### src/rtl/bitslip_word_align.sv
// bitslip_word_align: multi-channel word aligner for deserialised ADC lanes.
//
// Each lane runs a two-word barrel shifter and its own training FSM. A
// train_start pulse makes every lane sweep its bitslip offset from 0 upward.
// A lane locks on the first offset whose output equals TRAIN_PATTERN for
// MATCH_COUNT consecutive words, and then holds that offset. A lane that
// tries every offset without locking reports fail.
//
// Optional feature: define BITSLIP_MANUAL_EN to add manual_en/manual_count,
// which override the slip of each lane directly and hold the FSMs in IDLE.
//
// Ports:
//   clk, rst        clock, synchronous active-high reset
//   din             N_CH raw words, lane c = din[c*DIN_WIDTH +: DIN_WIDTH]
//   train_start     pulse: restart training on all lanes
//   manual_en       (BITSLIP_MANUAL_EN only) manual slip override
//   manual_count    (BITSLIP_MANUAL_EN only) per-lane manual slip
//   dout            aligned words, same packing as din
//   bitslip_count   current slip per lane, $clog2(DIN_WIDTH) bits each
//   locked, fail    per-lane training result
//   all_locked      registered AND of locked

module bitslip_lane #(
  parameter int                   W   = 8,
  parameter logic [W-1:0]         PAT = 8'hF0,
  parameter int                   MC  = 16,
  parameter int                   SC  = 2,
  parameter int                   SW  = $clog2(W)
) (
  input  logic          clk,
  input  logic          rst,
  input  logic [W-1:0]  din,
  input  logic          train_start,
  input  logic          manual_en,
  input  logic [SW-1:0] manual_slip,
  output logic [W-1:0]  dout,
  output logic [SW-1:0] slip,
  output logic          locked,
  output logic          fail
);
  localparam int             MW       = $clog2(MC + 1);
  localparam int             STW      = $clog2(SC + 1);
  localparam logic [SW-1:0]  SLIP_MAX = SW'(W - 1);

  typedef enum logic [2:0] {S_IDLE, S_SETTLE, S_CHECK, S_LOCKED, S_FAIL} state_t;

  state_t         state_q, state_d;
  logic [2*W-1:0] stages_q;
  logic [W-1:0]   dout_q;
  logic [SW-1:0]  slip_q, slip_d;
  logic [MW-1:0]  match_q, match_d;
  logic [STW-1:0] settle_q, settle_d;

  always_ff @(posedge clk) begin
    if (rst) begin
      stages_q <= '0;
      dout_q   <= '0;
      state_q  <= S_IDLE;
      slip_q   <= '0;
      match_q  <= '0;
      settle_q <= '0;
    end else begin
      // Newest word enters the top half; the window at slip straddles the
      // previous and current words, so any rotation is reachable.
      stages_q <= {din, stages_q[2*W-1:W]};
      dout_q   <= stages_q[slip_q +: W];
      state_q  <= state_d;
      slip_q   <= slip_d;
      match_q  <= match_d;
      settle_q <= settle_d;
    end
  end

  always_comb begin
    state_d  = state_q;
    slip_d   = slip_q;
    match_d  = match_q;
    settle_d = settle_q;
    case (state_q)
      S_SETTLE: begin
        // The dout register needs one clk to reflect a new slip, so the
        // wait must cover at least that before the first comparison.
        if (settle_q == STW'(SC - 1)) begin
          state_d  = S_CHECK;
          settle_d = '0;
        end else begin
          settle_d = settle_q + STW'(1);
        end
      end
      S_CHECK: begin
        if (dout_q == PAT) begin
          match_d = match_q + MW'(1);
          if (match_q == MW'(MC - 1)) state_d = S_LOCKED;
        end else if (slip_q != SLIP_MAX) begin
          slip_d   = slip_q + SW'(1);
          match_d  = '0;
          settle_d = '0;
          state_d  = S_SETTLE;
        end else begin
          state_d = S_FAIL;
        end
      end
      default: ;
    endcase
    // Restart overrides whatever the lane was doing this cycle.
    if (train_start) begin
      state_d  = S_SETTLE;
      slip_d   = '0;
      match_d  = '0;
      settle_d = '0;
    end
    // Manual override wins over training entirely.
    if (manual_en) begin
      state_d  = S_IDLE;
      slip_d   = manual_slip;
      match_d  = '0;
      settle_d = '0;
    end
  end

  assign dout   = dout_q;
  assign slip   = slip_q;
  assign locked = (state_q == S_LOCKED);
  assign fail   = (state_q == S_FAIL);
endmodule

module bitslip_word_align #(
  parameter int                   DIN_WIDTH     = 8,
  parameter int                   N_CH          = 4,
  parameter logic [DIN_WIDTH-1:0] TRAIN_PATTERN = 8'hF0,
  parameter int                   MATCH_COUNT   = 16,
  parameter int                   SETTLE_CYCLES = 2
) (
  input  logic                                  clk,
  input  logic                                  rst,
  input  logic [N_CH*DIN_WIDTH-1:0]             din,
  input  logic                                  train_start,
`ifdef BITSLIP_MANUAL_EN
  input  logic                                  manual_en,
  input  logic [N_CH*$clog2(DIN_WIDTH)-1:0]     manual_count,
`endif
  output logic [N_CH*DIN_WIDTH-1:0]             dout,
  output logic [N_CH*$clog2(DIN_WIDTH)-1:0]     bitslip_count,
  output logic [N_CH-1:0]                       locked,
  output logic [N_CH-1:0]                       fail,
  output logic                                  all_locked
);
  localparam int SW = $clog2(DIN_WIDTH);

`ifdef BITSLIP_MANUAL_EN
`else
  logic               manual_en;
  logic [N_CH*SW-1:0] manual_count;
  assign manual_en    = 1'b0;
  assign manual_count = '0;
`endif

  for (genvar c = 0; c < N_CH; c++) begin : g_lane
    bitslip_lane #(
      .W   (DIN_WIDTH),
      .PAT (TRAIN_PATTERN),
      .MC  (MATCH_COUNT),
      .SC  (SETTLE_CYCLES),
      .SW  (SW)
    ) u_lane (
      .clk         (clk),
      .rst         (rst),
      .din         (din[c*DIN_WIDTH +: DIN_WIDTH]),
      .train_start (train_start),
      .manual_en   (manual_en),
      .manual_slip (manual_count[c*SW +: SW]),
      .dout        (dout[c*DIN_WIDTH +: DIN_WIDTH]),
      .slip        (bitslip_count[c*SW +: SW]),
      .locked      (locked[c]),
      .fail        (fail[c])
    );
  end

  always_ff @(posedge clk) begin
    if (rst) all_locked <= 1'b0;
    else     all_locked <= &locked;
  end
endmodule

### config.mk
export PLATFORM = ihp-sg13g2
export DESIGN_NAME = bitslip_word_align
export DESIGN_NICKNAME = d
export VERILOG_FILES = /design/src/rtl/bitslip_word_align.sv
export SDC_FILE = /design/constraint.sdc
export NUM_CORES = 1
export LEC_CHECK = 0
export ABC_AREA = 1
export BUFFER_PORTS_ARGS = -buffer_cell sg13g2_buf_2
export CORE_MARGIN = 35
export CORE_UTILIZATION = 59
export DETAILED_ROUTE_END_ITERATION = 12
export GPL_ROUTABILITY_DRIVEN = 1
export PLACE_DENSITY = 0.92
export SETUP_SLACK_MARGIN = 0.2
export SYNTH_ARGS = -nofsm -noshare
export SYNTH_HDL_FRONTEND = slang
export SYNTH_SLANG_ARGS = --single-unit
### constraint.sdc
create_clock -name clk -period 1.3 [get_ports clk]
set_input_delay 0.13 -clock clk [delete_from_list [all_inputs] [get_ports clk]]
set_output_delay 0.13 -clock clk [all_outputs]
set_load 0.005 [all_outputs]
# After elaboration in Yosys (flattened, before gate mapping)
# Cells that the tools add are included.
[word_totals]
regBits = 149
in_bits = 35
out_inout_bits = 53
word_cells = 187
[classes]
addsub = 12
eq_ne = 56
shifts = 4
n_mux = 48
bitwise_logic = 4
n_reduce_logical = 34
[ops]
columns = ["op", "count"]
rows = [
  ["16-bit by 4-bit variable part select with 8-bit output", 4],
  ["3-bit two-way mux", 16],
  ["3-bit AND reduction", 16],
  ["5-bit two-way mux", 8],
  ["8-bit equality test, second input constant", 4],
  ["3-bit by 2-bit equality test with 1-bit output, second input constant", 8],
  ["2-bit two-way mux", 12],
  ["3-bit inequality test, second input constant", 8],
  ["3-bit one-hot mux with 2 select lines", 4],
  ["5-bit by 1-bit adder with 5-bit output, second input constant", 4],
  ["5-bit by 4-bit equality test with 1-bit output, second input constant", 4],
  ["2-bit by 1-bit inequality test with 1-bit output, second input constant", 8],
  ["4-bit inequality test, second input constant", 4],
  ["2-bit one-hot mux with 2 select lines", 4],
  ["2-bit nonzero test", 8],
  ["3-bit by 1-bit adder with 3-bit output, second input constant", 4],
  ["3-bit by 1-bit equality test with 1-bit output, second input constant", 4],
  ["3-bit equality test, second input constant", 4],
  ["3-bit by 2-bit inequality test with 1-bit output, second input constant", 4],
  ["3-bit nonzero test", 4],
  ["2-bit by 1-bit adder with 2-bit output, second input constant", 4],
  ["2-bit by 1-bit equality test with 1-bit output, second input constant", 4],
  ["2-bit inequality test, second input constant", 4],
  ["2-bit AND reduction", 4],
  ["other kinds (4)", 10],
]

# Logic depth before layout (Yosys ltp)
[depth]
word_depth = 5
mapped_depth = 11
mapped_depth_nobuf = 11

# Modules after synthesis
# A second synthesis with hierarchy kept.
[unflattened]
cells_unflattened = 979
hier_area_um2 = 14471.0
[by_module_without_submodules]
columns = ["module", "instances", "cells_per_inst", "area_each_um2", "seq_area_each_um2"]
rows = [
  ["bitslip_lane", 4, 243, 3594.2, 1812.6],
  ["bitslip_word_align", 1, 7, 94.3, 49.0],
]

# Worst setup path after synthesis
# No wires, ideal clock.
[synth_path]
path_kind = "register -> register"
start = "register g_lane[3].u_lane.state_q[1]"
end = "register g_lane[3].u_lane.match_q[3]"
setup_ps = 121
arrival_time_ps = 813
required_ps = 1179
path_slack_ps = 366
path_stages_with_launch = 7
n_path_buf = 0
period_less_slack_ps = 934
cell_sequence = "dfrbpq_1 > inv_4 > nor3_2 > nand3_1 > nor3_2 > and2_1 > nor3_2"
[synth_via]
elab_chain_cells = 2
[synth_lines]
columns = ["item", "line", "text"]
rows = [
  ["from (decl)", "47", "state_t state_q, state_d;"],
  ["from (signal assigned)", "67", "state_q <= state_d;"],
  ["3-bit by 2-bit equality test with 1-bit output", "79", "case (state_q)"],
  ["2-bit AND reduction (no source line)", "--", ""],
  ["to (signal assigned)", "69", "match_q <= match_d;"],
  ["to (decl)", "51", "logic [MW-1:0] match_q, match_d;"],
]
# No other way between the ends.
# A chain may end at the register's enable or synchronous reset.

# Worst setup path after layout
[layout_path]
start = "register g_lane[1].u_lane.state_q[1]"
end = "register g_lane[1].u_lane.match_q[2]"
[layout_via]
elab_chain_cells = 2
[layout_lines]
columns = ["item", "line"]
rows = [
  ["from (decl)", "47"],
  ["from (signal assigned)", "67"],
  ["3-bit by 2-bit equality test with 1-bit output", "79"],
  ["2-bit AND reduction (no source line)", "--"],
  ["to (signal assigned)", "69"],
  ["to (decl)", "51"],
]
# No other way between the ends.

==> flow_summary.yaml <==
outcome:
  status: "finished, violations left"
  violations: "fanout limit"
floorplan:
  taps: 0
  row_count: 39
  die_area_um2: 49400
  ioPinCount: 88
  initial_core_util_pct: 61.1
  dieWidth_um: 222
  coreArea_um2: 22400
  fp.dieH_um: 222
drt:
  post_drt_wl_per_cell_um: 26.5
  vias: 7493
  drt_first_pass_iters: 5
  drc: 0
  ant_nets: 0
  vias_per_cell: 5.92
  drtIter0Drc: 648
  finalWirelength_um: 33500
layout:
  final_cells: 1265
  area_growth_pct: 32.2
  mostFrequentLayoutCell: "tiehi"
  fin_nets: 1291
  finish.utilization_pct: 80.8
  finalInstanceArea_um2: 18100
  drive_gt1_share_pct: 20.0
  layout_common_cells: "149 x tiehi, 134 x dfrbpq_1, 124 x nand2_1"
  diodes: 0
critical_path:
  worstPathMaxFanout: 4
  worstPathRequired_ps: 1500
  cpMaxStageDelayCell: "dfrbpq_2"
  critPathKind: "reg -> reg"
  cpPeakStageDelay_ps: 210
  cp-end-kind: "register"
  cp_cell_sequence: "inv_4 > nor3_2 > buf_1 > buf_2 > nand2_1 > nand2_2 > a21oi_1 > nor4_1"
  crit_path_start_kind: "register"
  cp.arrival_ps: 1400
timing:
  hold_violations: 0
  drv_slew: 0
  fmax_ghz: 0.830
  finalSetupTns_ps: 0
  post-route-period-util_pct: 92.6
  skew_ps: 5.84
  rsz0062_at_grt: "yes"
  setup_viol: 0
  drv_fanout: 1
  slew_headroom_pct: 91.1
  setup_slack_ps: 95.7
  worstMarginPinSlew_ps: 223
  period_minus_slack_ps: 1200
global_routing:
  grt_pass1_vias: 6840
  grt_pass1_wl_um: 45300
  grt_max_degree: 17
  grt.total_usage_pct: 7.86
  grt_overflow: 0
  antenna_found_initial: 0
synthesis:
  ys_seq_area_share_pct: 53.4
  synthesis.yosys.warnings: 1
  synth_cells: 905
  synth_top_flop_cell: "dfrbpq_1"
  syn_avg_cell_area_um2: 15.1
  synth-seq-cells: 149
  synth_cell_types: 31
  synthesis.area_um2: 13700
clocking:
  clock_latency_ps: 370
  cts_tree: "done"
  clock_path_buffers: 3
  htree_levels: 5
  cts_sinks: 149
  numCtsBuffers: 49
  cts_root_buf: "buf_8"
  clkSlewWorstSetupHoldPaths_ps: 30
pwr:
  power_density_nw_per_um2: 678
  ir_drop_mv: 34.8
  leakage_uw: 0.418
placed_design:
  place_area_um2: 15400
  port_buffers: 87
  dp_hpwl_um: 20500
  place.gp.congestion: 0.521
  dp.cells: 1142
  dp_worst_setup_slack_ps: 168
min_path:
  worstHoldPathType: "in -> reg"
run:
  maxCapViolations: 0
==> cell usage after synthesis, types with 3 or more instances <==
| cell type | instances | area (um2) |
|---|---|---|
| nor2_1 | 89 | 646 |
| buf_1 | 28 | 203 |
| inv_1 | 87 | 474 |
| nor3_1 | 39 | 354 |
| nor2_2 | 3 | 32.7 |
| buf_2 | 14 | 127 |
| a21oi_1 | 72 | 653 |
| dfrbpq_1 | 149 | 7300 |
| a221oi_1 | 6 | 87.1 |
| nor3_2 | 8 | 131 |
| nand2_1 | 146 | 1060 |
| nand3_1 | 34 | 308 |
| buf_4 | 4 | 58.1 |
| inv_2 | 9 | 65.3 |
| mux2_1 | 10 | 181 |
| nor4_1 | 3 | 32.7 |
| nand2_2 | 7 | 76.2 |
| a22oi_1 | 3 | 32.5 |
| a21o_1 | 3 | 38.1 |
| nor2b_1 | 52 | 472 |
| o21ai_1 | 78 | 708 |
| nand2b_1 | 39 | 354 |
| and2_1 | 10 | 90.7 |
| buf_8 | 3 | 70.8 |
==> cell families (layout without fill, tap and decap cells) <==
family / after synthesis / in the layout / synth area share, %
compound gates: 162 / 162 / 11.1
xor+xnor: 2 / 2 / 0.213
buf+inv: 146 / 358 / 7.38
flops: 149 / 149 / 53.4
mux: 10 / 10 / 1.33
other cells: 1 / 149 / 0.0531
simple gates: 435 / 435 / 26.5
==> report_power, final <==
group | switching, uW | internal [uW] | total [uW]
combinational | 269 | 213 | 483
sequential | 57.4 | 6350 | 6410
clock | 1690 | 3670 | 5360
total | 2010 | 10200 | 12300
==> stage by stage <==
| step | hold slack [ps] | power (uW) |
|---|---|---|
| 2_1_floorplan | 220 | 6680 |
| 3_3_place_gp | 248 | 6800 |
| 3_5_place_dp | 248 | 6820 |
| 4_1_cts | 60.9 | 12200 |
| 5_1_grt | 67.0 | 12500 |
| 6_report | 75.1 | 12300 |
==> worst paths after layout <==
check / end / slack, ps / cells past startpoint / from
worst max register to register: g_lane[1].u_lane.match_q[2] / 100 / 8 / g_lane[1].u_lane.state_q[1]
worst min register to register: g_lane[0].u_lane.stages_q[7] / 250 / 1 / g_lane[0].u_lane.stages_q[15]
worst max-delay path: g_lane[1].u_lane.match_q[2] / 100 / 8 / g_lane[1].u_lane.state_q[1]
worst min-delay path: g_lane[3].u_lane.stages_q[0] / 80 / 3 / rst
==> repair_timing <==
action                                  in CTS  in global routing
gates resized for setup                      8                 79
pin swaps                                    2                 20
endpoints found under the setup margin      25                 71
hold endpoints to repair                    36                  0
setup buffers                                3                 27
hold buffers                                33                  0
==> registers in the layout, indices dropped and copies added, names as in the netlist <==
register	cells
g_lane.u_lane.match_q	20
all_locked	1
g_lane.u_lane.slip	12
g_lane.u_lane.settle_q	8
g_lane.u_lane.stages_q	64
g_lane.u_lane.state_q	12
g_lane.u_lane.dout	32
==> layer usage <==
metal | routed length (um) | GRT usage, % | part of all wire [%] | vias up
Metal1 | - | - | - | 3588
Metal2 | 16900 | 21.2 | 50 | 3340
Metal3 | 12900 | 11.3 | 38 | 560
Metal4 | 3720 | 0.0443 | 11 | 5
Metal5 | 40 | 0 | 0.12 | -
==> final cells by class <==
class                      count  area (um2)
tie                          149        1080
fill                         802        4300
timing repair buffer         201        1980
sequential                   149        7330
multi-input combinational    609        5540
clock inverter                11        59.9
inverter                      97         570
clock buffer                  49        1500
==> worst max-delay path, delay by kind of cell, from the launching register on <==
| kind | cells | cell delay [ps] |
|---|---|---|
| compound gates | 1 | 90 |
| buf+inv | 3 | 240 |
| flops | 1 | 210 |
| simple gates | 4 | 490 |
Note: power is estimated with default switching activity, not from simulation.
